===== src/rtl/set_job_scheduler.sv =====
// Job FIFO and launch/wait sequencer in front of the SET engine.
// Optional WAIT watchdog abort: define SET_SCHED_WDT_EN.
module set_job_scheduler #(
    parameter int DEPTH     = 4,
    parameter int TAG_W     = 4,
    parameter int WDT_LIMIT = 32
) (
    input  logic             clk,
    input  logic             rst_n,
    input  logic             job_valid,
    output logic             job_ready,
    input  logic [23:0]      job_central,
    input  logic [11:0]      job_radius,
    input  logic [1:0]       job_mode,
    input  logic [TAG_W-1:0] job_tag,
    output logic             set_en,
    output logic [23:0]      set_central,
    output logic [11:0]      set_radius,
    output logic [1:0]       set_mode,
    input  logic             set_busy,
    input  logic             set_valid,
    input  logic [7:0]       set_candidate,
    output logic             res_valid,
    input  logic             res_ready,
    output logic [7:0]       res_candidate,
    output logic [TAG_W-1:0] res_tag,
    output logic             res_err
);
    localparam int AW = $clog2(DEPTH);
    localparam int CW = AW + 1;

    typedef enum logic [1:0] {
        S_IDLE,
        S_LAUNCH,
        S_WAIT
    } state_t;

    state_t r_state;
    state_t w_next;

    logic [23:0]      r_q_central [DEPTH];
    logic [11:0]      r_q_radius  [DEPTH];
    logic [1:0]       r_q_mode    [DEPTH];
    logic [TAG_W-1:0] r_q_tag     [DEPTH];
    logic [AW-1:0]    r_wr;
    logic [AW-1:0]    r_rd;
    logic [CW-1:0]    r_count;

    logic             r_set_en;
    logic [23:0]      r_set_central;
    logic [11:0]      r_set_radius;
    logic [1:0]       r_set_mode;
    logic [TAG_W-1:0] r_tag;
    logic             r_res_valid;
    logic [7:0]       r_res_candidate;
    logic [TAG_W-1:0] r_res_tag;
    logic             r_res_err;

    logic w_push;
    logic w_launch;
    logic w_capture;
    logic w_abort;
    logic w_wdt_hit;

    assign job_ready = (r_count != CW'(DEPTH));
    assign w_push    = job_valid & job_ready;

`ifdef SET_SCHED_WDT_EN
    localparam int WW = $clog2(WDT_LIMIT + 1);
    logic [WW-1:0] r_wdt;

    always_ff @(posedge clk or negedge rst_n) begin
        if (!rst_n) begin
            r_wdt <= '0;
        end else if (r_state == S_LAUNCH) begin
            r_wdt <= '0;
        end else if (r_state == S_WAIT) begin
            r_wdt <= r_wdt + 1'b1;
        end
    end

    // Fires on the WDT_LIMIT-th WAIT cycle without a done pulse.
    assign w_wdt_hit = (r_wdt == WW'(WDT_LIMIT - 1));
`else
    assign w_wdt_hit = 1'b0;
`endif

    always_ff @(posedge clk or negedge rst_n) begin
        if (!rst_n) begin
            r_state <= S_IDLE;
        end else begin
            r_state <= w_next;
        end
    end

    always_comb begin
        w_next    = r_state;
        w_launch  = 1'b0;
        w_capture = 1'b0;
        w_abort   = 1'b0;
        unique case (r_state)
            S_IDLE: begin
                if ((r_count != '0) && !set_busy &&
                    (!r_res_valid || res_ready)) begin
                    w_launch = 1'b1;
                    w_next   = S_LAUNCH;
                end
            end
            S_LAUNCH: w_next = S_WAIT;
            S_WAIT: begin
                if (set_valid) begin
                    w_capture = 1'b1;
                    w_next    = S_IDLE;
                end else if (w_wdt_hit) begin
                    w_abort = 1'b1;
                    w_next  = S_IDLE;
                end
            end
            default: w_next = S_IDLE;
        endcase
    end

    always_ff @(posedge clk or negedge rst_n) begin
        if (!rst_n) begin
            for (int i = 0; i < DEPTH; i++) begin
                r_q_central[i] <= '0;
                r_q_radius[i]  <= '0;
                r_q_mode[i]    <= '0;
                r_q_tag[i]     <= '0;
            end
            r_wr            <= '0;
            r_rd            <= '0;
            r_count         <= '0;
            r_set_en        <= 1'b0;
            r_set_central   <= '0;
            r_set_radius    <= '0;
            r_set_mode      <= '0;
            r_tag           <= '0;
            r_res_valid     <= 1'b0;
            r_res_candidate <= '0;
            r_res_tag       <= '0;
            r_res_err       <= 1'b0;
        end else begin
            if (w_push) begin
                r_q_central[r_wr] <= job_central;
                r_q_radius[r_wr]  <= job_radius;
                r_q_mode[r_wr]    <= job_mode;
                r_q_tag[r_wr]     <= job_tag;
                r_wr              <= r_wr + 1'b1;
            end
            if (w_launch) begin
                r_set_central <= r_q_central[r_rd];
                r_set_radius  <= r_q_radius[r_rd];
                r_set_mode    <= r_q_mode[r_rd];
                r_tag         <= r_q_tag[r_rd];
                r_rd          <= r_rd + 1'b1;
            end
            r_count  <= r_count + CW'(w_push) - CW'(w_launch);
            r_set_en <= w_launch;
            // A launch only happens once the result slot is free, so capture wins.
            if (w_capture || w_abort) begin
                r_res_valid     <= 1'b1;
                r_res_candidate <= w_capture ? set_candidate : 8'hFF;
                r_res_tag       <= r_tag;
                r_res_err       <= w_abort;
            end else if (r_res_valid && res_ready) begin
                r_res_valid <= 1'b0;
            end
        end
    end

    assign set_en        = r_set_en;
    assign set_central   = r_set_central;
    assign set_radius    = r_set_radius;
    assign set_mode      = r_set_mode;
    assign res_valid     = r_res_valid;
    assign res_candidate = r_res_candidate;
    assign res_tag       = r_res_tag;
    assign res_err       = r_res_err;
endmodule

===== config.mk =====
export PLATFORM = asap7
export DESIGN_NAME = set_job_scheduler
export DESIGN_NICKNAME = d
export VERILOG_FILES = /design/src/rtl/set_job_scheduler.sv
export SDC_FILE = /design/constraint.sdc
export NUM_CORES = 1
export LEC_CHECK = 0
export BUFFER_PORTS_ARGS = -buffer_cell BUFx2_ASAP7_75t_R
export CAP_MARGIN = 20
export CORE_MARGIN = 2
export CORE_UTILIZATION = 54
export CORNER = BC
export DETAILED_ROUTE_END_ITERATION = 8
export GPL_ROUTABILITY_DRIVEN = 0
export PLACE_DENSITY = 0.9
export SYNTH_ARGS = -nofsm -noshare
export SYNTH_HDL_FRONTEND = slang
export SYNTH_SLANG_ARGS = --single-unit

===== constraint.sdc =====
# times in ps, capacitances in fF
create_clock -name clk -period 176 [get_ports clk]
set_clock_uncertainty 15 [all_clocks]
set_input_delay 17.6 -clock clk [delete_from_list [all_inputs] [get_ports clk]]
set_output_delay 17.6 -clock clk [all_outputs]
set_load 5 [all_outputs]

# Yosys cells after proc, flatten, opt, wreduce, memory -nomap -nowiden

Index checks and enable logic that the tools add are counted.

Shifts and indexed selects: 0
Add/sub/neg operators: 4
Divide/modulo/power cells: 0
Reductions and logical operators: 11
Eq/ne operators: 5
$mul: 0
$lt $le $gt $ge: 3
Bitwise logic cells: 3
Muxes and demuxes: 33

Operators with widths:

| cell                | count |
|---|---|
| $bwmux 96           | 1 |
| $mux 24             | 3 |
| $bmux 24 s2         | 1 |
| $bwmux 48           | 1 |
| $demux 24 s2        | 1 |
| $mux 12             | 3 |
| $bmux 12 s2         | 1 |
| $demux 12 s2        | 1 |
| $bwmux 16           | 1 |
| $mux 4              | 3 |
| $mux 2              | 5 |
| $bmux 4 s2          | 1 |
| $bwmux 8            | 1 |
| $demux 4 s2         | 1 |
| $ge 3x3->1 const B  | 2 |
| $mux 1              | 6 |
| $not 2->3           | 2 |
| $pmux 2 s3          | 1 |
| $add 2x1->2 const B | 2 |
| $bmux 2 s2          | 1 |
| $demux 2 s2         | 1 |
| $logic_and 1x1->1   | 4 |
| $ne 2x2->1 const B  | 2 |
| $add 3x1->3         | 1 |
| 12 further kinds    | 13 |

Memories kept: 0
Input bits: 56
Memory bits (read-only): 0
Memory bits (writable): 0
Bits in latches: 0
Output and inout bits: 54
Bits in registers: 233
Logic and storage cells: 87

# Depth between registers and ports, before layout

Gate-level depths: netlist of run 1.

Word-level depth: 6
Depth in mapped cells: 8

# Least setup slack after synthesis of run 1

OpenSTA, ideal clock, no wires.

Kind: flip-flop to flip-flop
Start point: reg r_count[0]
End point: reg r_q_central[24] (netlist name)
Stages on the path, launching flop included: 8
Data arrival time: 173.3 ps
Required time: 146.2 ps
Slack: -27.1 ps
Clock period less this slack: 203.1 ps
Path through: DFFASRHQNx1 NAND2x1 OA211x2 BUFx3 BUFx6f BUFx4f AND3x1 AO21x1

Longest elaborated chain between the ends: 2

Ends and longest elaborated chain:

| what                           | line | source |
|---|---|---|
| start: declaration             | 47   | `logic [CW-1:0] r_count;` |
| start signal: assignment       | 158  | `r_count <= r_count + CW'(w_push) - CW'(w_launch);` |
| $ne 3x3->1                     | 65   | `assign job_ready = (r_count != CW'(DEPTH));` |
| $and 1x1->1                    | 66   | `assign w_push = job_valid & job_ready;` |
| end signal: indexed assignment | 145  | `r_q_central[r_wr] <= job_central;` |
| end: declaration               | 41   | `logic [23:0] r_q_central [DEPTH];` |

No other way between the ends.
A chain may end at the register's enable or synchronous reset.

# Final worst setup path of run 1

Start point: reg r_count[1]
End point: reg r_q_radius[0] (netlist name)

Longest elaborated chain between the ends: 2

Ends and longest elaborated chain:

| what                           | line | source |
|---|---|---|
| $ne 3x3->1                     | 65   |  |
| $and 1x1->1                    | 66   |  |
| end signal: indexed assignment | 146  | `r_q_radius[r_wr] <= job_radius;` |
| end: declaration               | 42   | `logic [11:0] r_q_radius [DEPTH];` |

No other way between the ends.

==> results by group, run 1 <==
Yosys
  – Syn Area/Cell: 0.1451 um2
  – Count leader, synth: DFFASRHQNx1
  – Distinct cell type count after synthesis: 29
  – Cells after synthesis: 1,155
  – Main synth FF type: DFFASRHQNx1
  – Top cells by count, synth: DFFASRHQNx1 (233), AO21x1 (177), INVx1 (171)
  – Ys Warns: 1
  – Synth top area cells: DFFASRHQNx1 (53%), AO21x1 (9.2%), OA211x2 (5.9%)
  – Asr flop ratio synth: 1.000
  – Synth top area share: 0.5271
  – Seq/Total Area, Yosys: 0.5271
  – Post-synth design cell area: 167.6 um2
  – Synth area leader: DFFASRHQNx1
  – Seq cells post-synth: 233

Floorplanning
  – Die ar.: 467.3 um2
  – Core Rows: 64
  – Chip width: 21.62 um
  – Effective utilization at floorplan: 0.5526
  – IO Count: 110
  – Die Y: 21.62 um
  – Core ar.: 303.3 um2

Drt
  – WL/cell: 2.316 um
  – WL M2: 1.314 mm
  – M4 WL: 802 um
  – Via count: 14,280
  – DRC Markers: 0
  – Vias per cell: 7.220
  – Initial DRC Count: 476
  – Drt pass-1 iters: 4
  – Wirelength, routed: 4.581 mm
  – DRT antenna net count: 0
  – DR WL M3: 2.347 mm

Hold path
  – WHS Endpoint: r_count[1]
  – Hold Crit Class: primary input to flop
  – Min-Delay Startpoint: set_busy
  – Hold depth: 7

Clock tree
  – Worst-Skew Late Latency: 74 ps
  – Clock Tree Root: BUFx4
  – Clk buf depth: 3
  – H-tree depth: 1
  – Clock tree from TritonCTS: done
  – Inserted Clock Buffers: 26
  – Worst-path clk slew: 13 ps
  – Sinks on Clock Net: 233

Critical path
  – Reg2Reg Setup Slack: -42 ps
  – Crit end category: flop
  – Worst Path Required: 221 ps
  – Crit Path Category: flop to flop
  – Startpoint type of the worst setup path: flop
  – Worst Path Arrival: 263 ps
  – RR Startpoint: r_count[1]
  – Crit Reg-Reg Endpoint: r_q_radius[0]
  – Max FO, Critical Path: 23
  – FF-to-FF path depth: 5

Timing
  – Final Hold Viols: 0
  – RSZ-0062 raised after global routing: true
  – Fin Setup TNS: -7478 ps
  – Slew Limit Headroom: 0.5958
  – Final period utilization: 1.239
  – Clock period minus worst slack: 218.1 ps
  – Slew of the pin with the lowest slew margin: 129.3 ps
  – Fin worst setup slack: -42.15 ps
  – Final setup vio count: 238
  – Max Freq: 4.584 GHz
  – Slew Viols, Final: 0

Power and ir drop
  – Internal Pwr Total: 7745 uW
  – Sw power: 4696 uW
  – Gate power share: 0.544
  – Leakage: 0.1139 uW
  – Flop pwr share: 0.320
  – Clock power share: 0.135
  – Sw frac: 0.3775
  – Peak VDD IR: 22.48 mV
  – Pwr Density: 54,900 nW/um2

Global routing
  – First-pass GRT wire length: 6.772 mm
  – GR Overflow Total: 0
  – Largest net degree at the start of global routing: 50
  – Vias in the first global route: 12,910
  – Global Route Usage Sum: 0.1106

Layout
  – Sequential cell area: 88.33 um2
  – Fillers: 1,182
  – Proportion of layout cells with a drive suffix above 1: 0.3870
  – Design Area, Final: 226.6 um2
  – Final #Nets: 1,887
  – Layout area overhead: 35.23%
  – Layout Cells excl Fill: 1,978
  – Number of diodes: 0
  – Area of the multi-input gates: 63.32 um2

Place
  – IO Port Bufs: 108
  – Dpl cell area: 191.2 um2
  – # placed instances: 1,608
  – HPWL Detailed: 2.588 mm
  – DP Worst Slack: -28.10 ps

Run status
  – Status: finished with violations
  – Violated checks: setup timing

Run
  – Max-cap violations: 0
## power by group through the flow
| stage | registers (uW) | logic [uW] | clock network, uW |
|---|---|---|---|
| 2_1_floorplan | 3950 | 4920 | 0 |
| 3_3_place_gp | 3980 | 5750 | 0 |
| 3_5_place_dp | 4010 | 5840 | 0 |
| 4_1_cts | 3970 | 6490 | 1670 |
| 5_1_grt | 4030 | 6970 | 1740 |
| 6_report | 3990 | 6770 | 1680 |
## layout make-up
type | instances | area share
inverters | 172 | 0.03365
well taps | 128 | 0.01647
multi-input cells | 652 | 0.2794
repair inverters | 1 | 0.0003217
clock buffers | 47 | 0.03050
flip-flops and latches | 233 | 0.3898
tie cells | 234 | 0.04517
repair buffers | 511 | 0.2047
## flip-flops by register name (all words and copies together), names as in the netlist, 3 cells and up
| register | count |
|---|---|
| r_q_central | 96 |
| r_q_radius | 48 |
| set_central | 24 |
| res_tag | 4 |
| set_radius | 12 |
| r_q_tag | 16 |
| res_candidate | 8 |
| r_count | 3 |
| r_q_mode | 8 |
| r_tag | 4 |
## worst max-delay path, cell delays in order, from the launching register on
cell and delay, ps:
DFFASRHQNx1 48, NAND2x1 16, OA211x2 41, NAND2x1 23
BUFx6f 21, AO21x1 21
## placed cells by master, fill, tap and decap left out, drive strengths merged
cell,n
OAI21,4
OR3,43
AND4,1
AO221,2
OR2,3
DFFASRHQN,233
BUF,558
TIELO,1
NAND2,94
AOI21,63
AO21,177
OA211,86
OA21,50
NOR2,11
AND2,4
TIEHI,233
INV,173
XNOR2,6
OR4,1
OR5,3
AND3,104
## per-stage QoR
step           utilization  hold slack (ps)  power [uW]
2_1_floorplan            -           -14.30        8872
3_5_place_dp        0.6306            8.774        9849
4_1_cts             0.7400          0.03548       12130
3_3_place_gp        0.6306            8.736        9733
5_1_grt             0.7473           0.8606       12740
6_report            0.7473            1.579       12440
## cells by family after synthesis
kind of cell	share of synthesized area
AOI/OAI and AO/OA	0.2304
buffers and inverters	0.09796
and+or+nand+nor	0.1383
DFF	0.5271
xor gates and xnor gates	0.005742
other	0.0005220
## worst max-delay path by stage
stage	start	to	cells after the start
floorplan	r_count[0]	r_q_central[10]	7
global placement	r_count[0]	set_radius[9]	6
detailed placement	r_count[0]	set_radius[9]	6
CTS	r_count[1]	job_ready	3
global route	r_count[1]	r_q_radius[0]	5
finish	r_count[1]	r_q_radius[0]	5
## repair_timing
item                                    in CTS  in global routing
endpoints found under the setup margin     262                278
gates resized for setup                    106                 18
hold buffers                               270                  0
setup buffers                               24                 12
cloned                                      14                  6
hold endpoints to repair                   430                  0
pin swaps                                   79                 23
## metal layers
metal | part of all wire | vias to the layer above | GRT usage
M4 | 0.18 | 128 | 0.02609
M5 | 0.025 | 2 | 0.01830
M7 | 0 | - | 0
M2 | 0.29 | 7582 | 0.2532
M1 | - | 4962 | -
M6 | 0.00022 | 0 | 0
M3 | 0.51 | 1608 | 0.2388
(Power assumes the default switching activity.)
==> inputs of run 2 (changes only) <==
--- a/config.mk
+++ b/config.mk
@@ -12,7 +12,9 @@
 export CORNER = BC
 export DETAILED_ROUTE_END_ITERATION = 8
 export GPL_ROUTABILITY_DRIVEN = 0
+export MAX_ROUTING_LAYER = M5
 export PLACE_DENSITY = 0.9
+export SETUP_SLACK_MARGIN = 50.0
 export SYNTH_ARGS = -nofsm -noshare
 export SYNTH_HDL_FRONTEND = slang
 export SYNTH_SLANG_ARGS = --single-unit
==> run 2 against run 1 <==
  * The flow finishes with violations (hold timing, setup timing)
  * Power is 2.6% higher
  * Combinational power is 6.6% higher
  * Wire length is 2.6% higher
  * Sequential cell count stayed put
==> results by group, run 2 (synthesized netlist as in run 1, its figures left out) <==
Drt
  – Via count: 14,530
  – DRT antenna net count: 0
  – DR WL M3: 2.469 mm
  – Vias per cell: 7.175
  – Top layer in use: M5
  – WL/cell: 2.320 um
  – Wirelength, routed: 4.698 mm
  – WL M2: 1.301 mm
  – Initial DRC Count: 334
  – M4 WL: 752 um
  – Drt pass-1 iters: 4
  – DRC Markers: 0

Layout
  – Sequential cell area: 88.33 um2
  – Fillers: 1,149
  – Finished Core Util: 0.7697
  – Layout area overhead: 39.28%
  – Final #Nets: 1,940
  – Area of the multi-input gates: 64.09 um2
  – Max reg flops: 96
  – Layout Cells excl Fill: 2,025
  – Commonest non-fill, non-tap cell in the layout: BUFx2
  – Most frequent cells in the layout: BUFx2 (335), DFFASRHQNx1 (233), TIEHIx1 (233), AO21x1 (177), INVx1 (162)
  – Proportion of layout cells with a drive suffix above 1: 0.4133
  – Largest register by flop count: r_q_central
  – Number of diodes: 0

Timing
  – Hold WS: -2.654 ps
  – Slew Viols, Final: 0
  – Fin worst setup slack: -51.39 ps
  – Clock period minus worst slack: 227.4 ps
  – Final setup vio count: 243
  – Slew of the pin with the lowest slew margin: 109.0 ps
  – Slew Limit Headroom: 0.6593
  – Max Freq: 4.398 GHz
  – Final Hold Viols: 2
  – Final period utilization: 1.292
  – RSZ-0062 raised after global routing: true

Critical path
  – Crit path largest cell delay: 45 ps
  – Crit Path Category: flop to flop
  – CP max-delay cell: DFFASRHQNx1
  – Startpoint type of the worst setup path: flop
  – Worst Path Required: 227 ps
  – FF-to-FF path depth: 7
  – Crit end category: flop
  – Worst Path Arrival: 279 ps
  – CP Cell Sequence: BUFx3 -> BUFx6f -> AND3x1 -> OR4x2 -> BUFx12f -> OR3x1 -> OA21x2
  – Max FO, Critical Path: 28

Floorplanning
  – Die ar.: 467.3 um2
  – Chip width: 21.62 um
  – IO Count: 110
  – Effective utilization at floorplan: 0.5526
  – Core ar.: 303.3 um2
  – Die Y: 21.62 um
  – Core Rows: 64

Clock tree
  – Worst-path clk slew: 13 ps
  – Clock tree from TritonCTS: done
  – Sinks on Clock Net: 233
  – H-tree depth: 1
  – Inserted Clock Buffers: 26
  – Worst-Skew Late Latency: 74 ps
  – Clock Tree Root: BUFx4
  – Clk buf depth: 3

Global routing
  – GR Overflow Total: 0
  – Vias in the first global route: 13,080
  – Largest net degree at the start of global routing: 38
  – Global Route Usage Sum: 0.1487
  – First-pass GRT wire length: 6.936 mm

Place
  – # placed instances: 1,619
  – HPWL Detailed: 2.616 mm
  – DP Worst Slack: -26.15 ps
  – IO Port Bufs: 108

Run
  – Max-cap violations: 0

Power and ir drop
  – Leakage: 0.1213 uW
  – Peak VDD IR: 20.77 mV
  – Final Power: 12,770 uW
  – Pwr Density: 54,700 nW/um2

Run status
  – Status: finished with violations
  – Violated checks: hold timing, setup timing

Hold path
  – Hold Crit Class: primary input to flop
  – Hold depth: 6
run 2: cell count changes in the layout (fill, tap and decap cells not counted), moves of 3 or more:
cell,delta
BUFx3,+31
NAND2x2,+5
NOR2x1,-8
INVx2,+3
NAND2x1,-5
INVx1,-6
BUFx6f,+28
BUFx12,-3
BUFx4f,-4
BUFx2,-9
NOR2x2,+8
BUFx12f,+6
run 2: power by group:
group | internal (uW) | switching, uW
clock network | 861 | 686
registers | 3410 | 588
logic | 3700 | 3520
run 2: worst paths after layout:
| path | slack (ps) | endpoint | from |
|---|---|---|---|
| min in group asynchronous | 8 | set_en | rst_n |
| min reg2reg | 32 | r_q_radius[29] | r_q_radius[29] |
| max in group asynchronous | 60 | r_q_central[72] | rst_n |
| max reg2reg | -51 | set_radius[8] | r_count[0] |
| max | -51 | set_radius[8] | r_count[0] |
| min | -3 | res_valid | res_ready |
run 2: layout make-up:
type	instances	share of cell area
well taps	128	0.01599
multi-input cells	651	0.2746
tie cells	234	0.04385
clock buffers	41	0.02611
flip-flops and latches	233	0.3784
inverters	172	0.03329
repair buffers	566	0.2277
run 2: repair_timing:
action,4_1_cts,5_1_grt
setup buffers,45,23
hold buffers,272,1
gates resized for setup,172,48
gates cloned,20,4
pin swaps,109,30
hold endpoints to repair,465,4
setup endpoints to repair,285,295
run 2: through the flow:
stage	setup TNS, ps	hold WS (ps)	area, um2
floorplan	-3430	-14.30	179.9
global placement	-3430	10.67	192.0
detailed placement	-3752	10.92	192.0
CTS	-6265	-6.336	229.0
global route	-8860	-5.271	233.4
finish	-7836	-2.654	233.4
run 2: worst max-delay path: cells and delay by family (launching register included):
family	cells	cell delay, ps
AND/OR/NAND/NOR	3	80
buffers and inverters	3	49
AO/OA/AOI/OAI	1	14
flip-flops	1	45
run 2: metal layers:
metal  track usage  vias to the layer above
M1               -                     5059
M2          0.2477                     7747
M3          0.2541                     1548
M4         0.02735                      176
M5         0.02289                        0
M6               -                        0
M7               -                        -
==> inputs of run 3 (changes only) <==
--- a/config.mk
+++ b/config.mk
@@ -12,8 +12,7 @@
 export CORNER = BC
 export DETAILED_ROUTE_END_ITERATION = 8
 export GPL_ROUTABILITY_DRIVEN = 0
-export MAX_ROUTING_LAYER = M5
-export PLACE_DENSITY = 0.9
+export PLACE_DENSITY = 0.86
 export SETUP_SLACK_MARGIN = 50.0
 export SYNTH_ARGS = -nofsm -noshare
 export SYNTH_HDL_FRONTEND = slang
==> run 3 against run 2 <==
  * The run still ends with hold timing, setup timing unresolved
  * Die area unchanged
  * Critical endpoint is now r_q_radius[13]
  * Wire length shrank 5.2%
  * Critical path type unchanged
  * Largest power group unchanged
  * Highest routed layer unchanged
  * Sequential power is essentially flat
==> results by group, run 3 (synthesized netlist as in run 1, its figures left out) <==
Run status
  – Status: finished with violations
  – Violated checks: hold timing, setup timing

Power and ir drop
  – Leakage: 0.1158 uW
  – Clock power share: 0.144
  – Sw power: 4692 uW
  – Internal Pwr Total: 7945 uW
  – Pwr Density: 55,050 nW/um2
  – Flop pwr share: 0.316
  – Gate power share: 0.541
  – Peak VDD IR: 17.56 mV
  – Sw frac: 0.3713

Clock tree
  – Inserted Clock Buffers: 27
  – Worst-Skew Late Latency: 73 ps
  – H-tree depth: 1
  – Clock tree from TritonCTS: done
  – Clk buf depth: 3
  – Sinks on Clock Net: 233
  – Worst-path clk slew: 13 ps
  – Clock Tree Root: BUFx4

Global routing
  – Vias in the first global route: 12,650
  – GR Overflow Total: 0
  – Global Route Usage Sum: 0.1090
  – Largest net degree at the start of global routing: 37
  – First-pass GRT wire length: 6.651 mm

Hold path
  – Hold Crit Class: primary input to flop

Timing
  – Slew Viols, Final: 0
  – Fin worst setup slack: -38.05 ps
  – Hold WS: -1.326 ps
  – Clock period minus worst slack: 214.0 ps
  – Slew of the pin with the lowest slew margin: 141.2 ps
  – Final Hold Viols: 1
  – Slew Limit Headroom: 0.5586
  – Max Freq: 4.672 GHz
  – Final setup vio count: 234
  – RSZ-0062 raised after global routing: true
  – Final period utilization: 1.216

Drt
  – Drt pass-1 iters: 4
  – Vias per cell: 7.000
  – Via count: 14,040
  – DRT antenna net count: 0
  – Top layer in use: M5
  – Wirelength, routed: 4.454 mm
  – WL/cell: 2.221 um
  – WL M2: 1.282 mm
  – Initial DRC Count: 336
  – DRC Markers: 0
  – M4 WL: 665 um
  – DR WL M3: 2.356 mm

Floorplanning
  – Die ar.: 467.3 um2
  – Core Rows: 64
  – Die Y: 21.62 um
  – Chip width: 21.62 um
  – Effective utilization at floorplan: 0.5526
  – IO Count: 110
  – Core ar.: 303.3 um2

Place
  – HPWL Detailed: 2.608 mm
  – DP Worst Slack: -32.54 ps
  – Dpl cell area: 191.8 um2
  – IO Port Bufs: 108
  – # placed instances: 1,613

Critical path
  – Startpoint type of the worst setup path: flop
  – Worst Path Required: 217 ps
  – Crit end category: flop
  – Worst Path Arrival: 255 ps
  – Crit Path Category: flop to flop
  – Reg2Reg Setup Slack: -38 ps
  – Max FO, Critical Path: 14

Layout
  – Final #Nets: 1,915
  – Number of diodes: 0
  – Max reg flops: 96
  – Design Area, Final: 229.5 um2
  – Fillers: 1,203
  – Layout area overhead: 36.97%
  – Layout Cells excl Fill: 2,005
  – Most frequent cells in the layout: BUFx2 (336), DFFASRHQNx1 (233), TIEHIx1 (233), AO21x1 (177), INVx1 (163)
  – Largest register by flop count: r_q_central
  – Proportion of layout cells with a drive suffix above 1: 0.4054
  – Commonest non-fill, non-tap cell in the layout: BUFx2

Run
  – Max-cap violations: 0
## run 3: power by group through the flow
| stage | Clock, uW | Combinational (uW) | Sequential, uW |
|---|---|---|---|
| 2_1_floorplan | 0 | 4960 | 3970 |
| 3_3_place_gp | 0 | 5770 | 4000 |
| 3_5_place_dp | 0 | 5850 | 4030 |
| 4_1_cts | 1820 | 6520 | 3970 |
| 5_1_grt | 1880 | 7060 | 4030 |
| 6_report | 1810 | 6830 | 3990 |
## run 3: cell type report
type / count / area (um2) / area share
tie: 234 / 10.24 / 0.04459
sequential: 233 / 88.33 / 0.3848
timing repair inverter: 1 / 0.08748 / 0.0003811
tap: 128 / 3.732 / 0.01626
inverter: 172 / 7.771 / 0.03386
clock buffer: 46 / 7.567 / 0.03297
multi-input combinational: 651 / 63.89 / 0.2783
timing repair buffer: 539 / 47.84 / 0.2084
clock inverter: 1 / 0.08748 / 0.0003811
## run 3: worst max-delay path, stage by stage, from the launching register on
cell and delay, ps:
DFFASRHQNx1 46, NAND2x1 14, BUFx3 18, OA211x2 33, NAND2x2 25, BUFx6f 22, AO21x1 17
## run 3: what timing repair did
action                                  4_1_cts  5_1_grt
hold endpoints to repair                    422        6
resized for setup                           105       30
pin swaps                                    29       35
cloned                                        8        9
hold buffers                                274        1
endpoints found under the setup margin      285      286
setup buffers                                34       19
## run 3: worst paths after layout
kind	start	endpoint	depth (start not counted)
min in group asynchronous	rst_n	r_q_central[15]	6
min	res_ready	res_valid	6
max in group asynchronous	rst_n	r_q_radius[20]	7
max reg2reg	r_count[0]	r_q_radius[13]	6
max	r_count[0]	r_q_radius[13]	6
min reg2reg	r_q_radius[24]	r_q_radius[24]	2
## run 3: metal layers
layer,GRT usage,vias up
M1,-,5016
M7,0,-
M6,0,0
M5,0.02289,0
M3,0.2425,1342
M4,0.02366,142
M2,0.2380,7535
## run 3: stage by stage
step | TNS [ps] | total power, uW | utilization | hold WS [ps]
final | -5926 | 12640 | 0.7569 | -1.326
after global routing | -6799 | 12970 | 0.7569 | -5.363
after CTS | -5651 | 12300 | 0.7450 | -7.399
after detailed placement | -5581 | 9876 | 0.6324 | 11.21
after global placement | -4973 | 9772 | 0.6324 | 11.99
after floorplan | -3430 | 8923 | - | -14.30
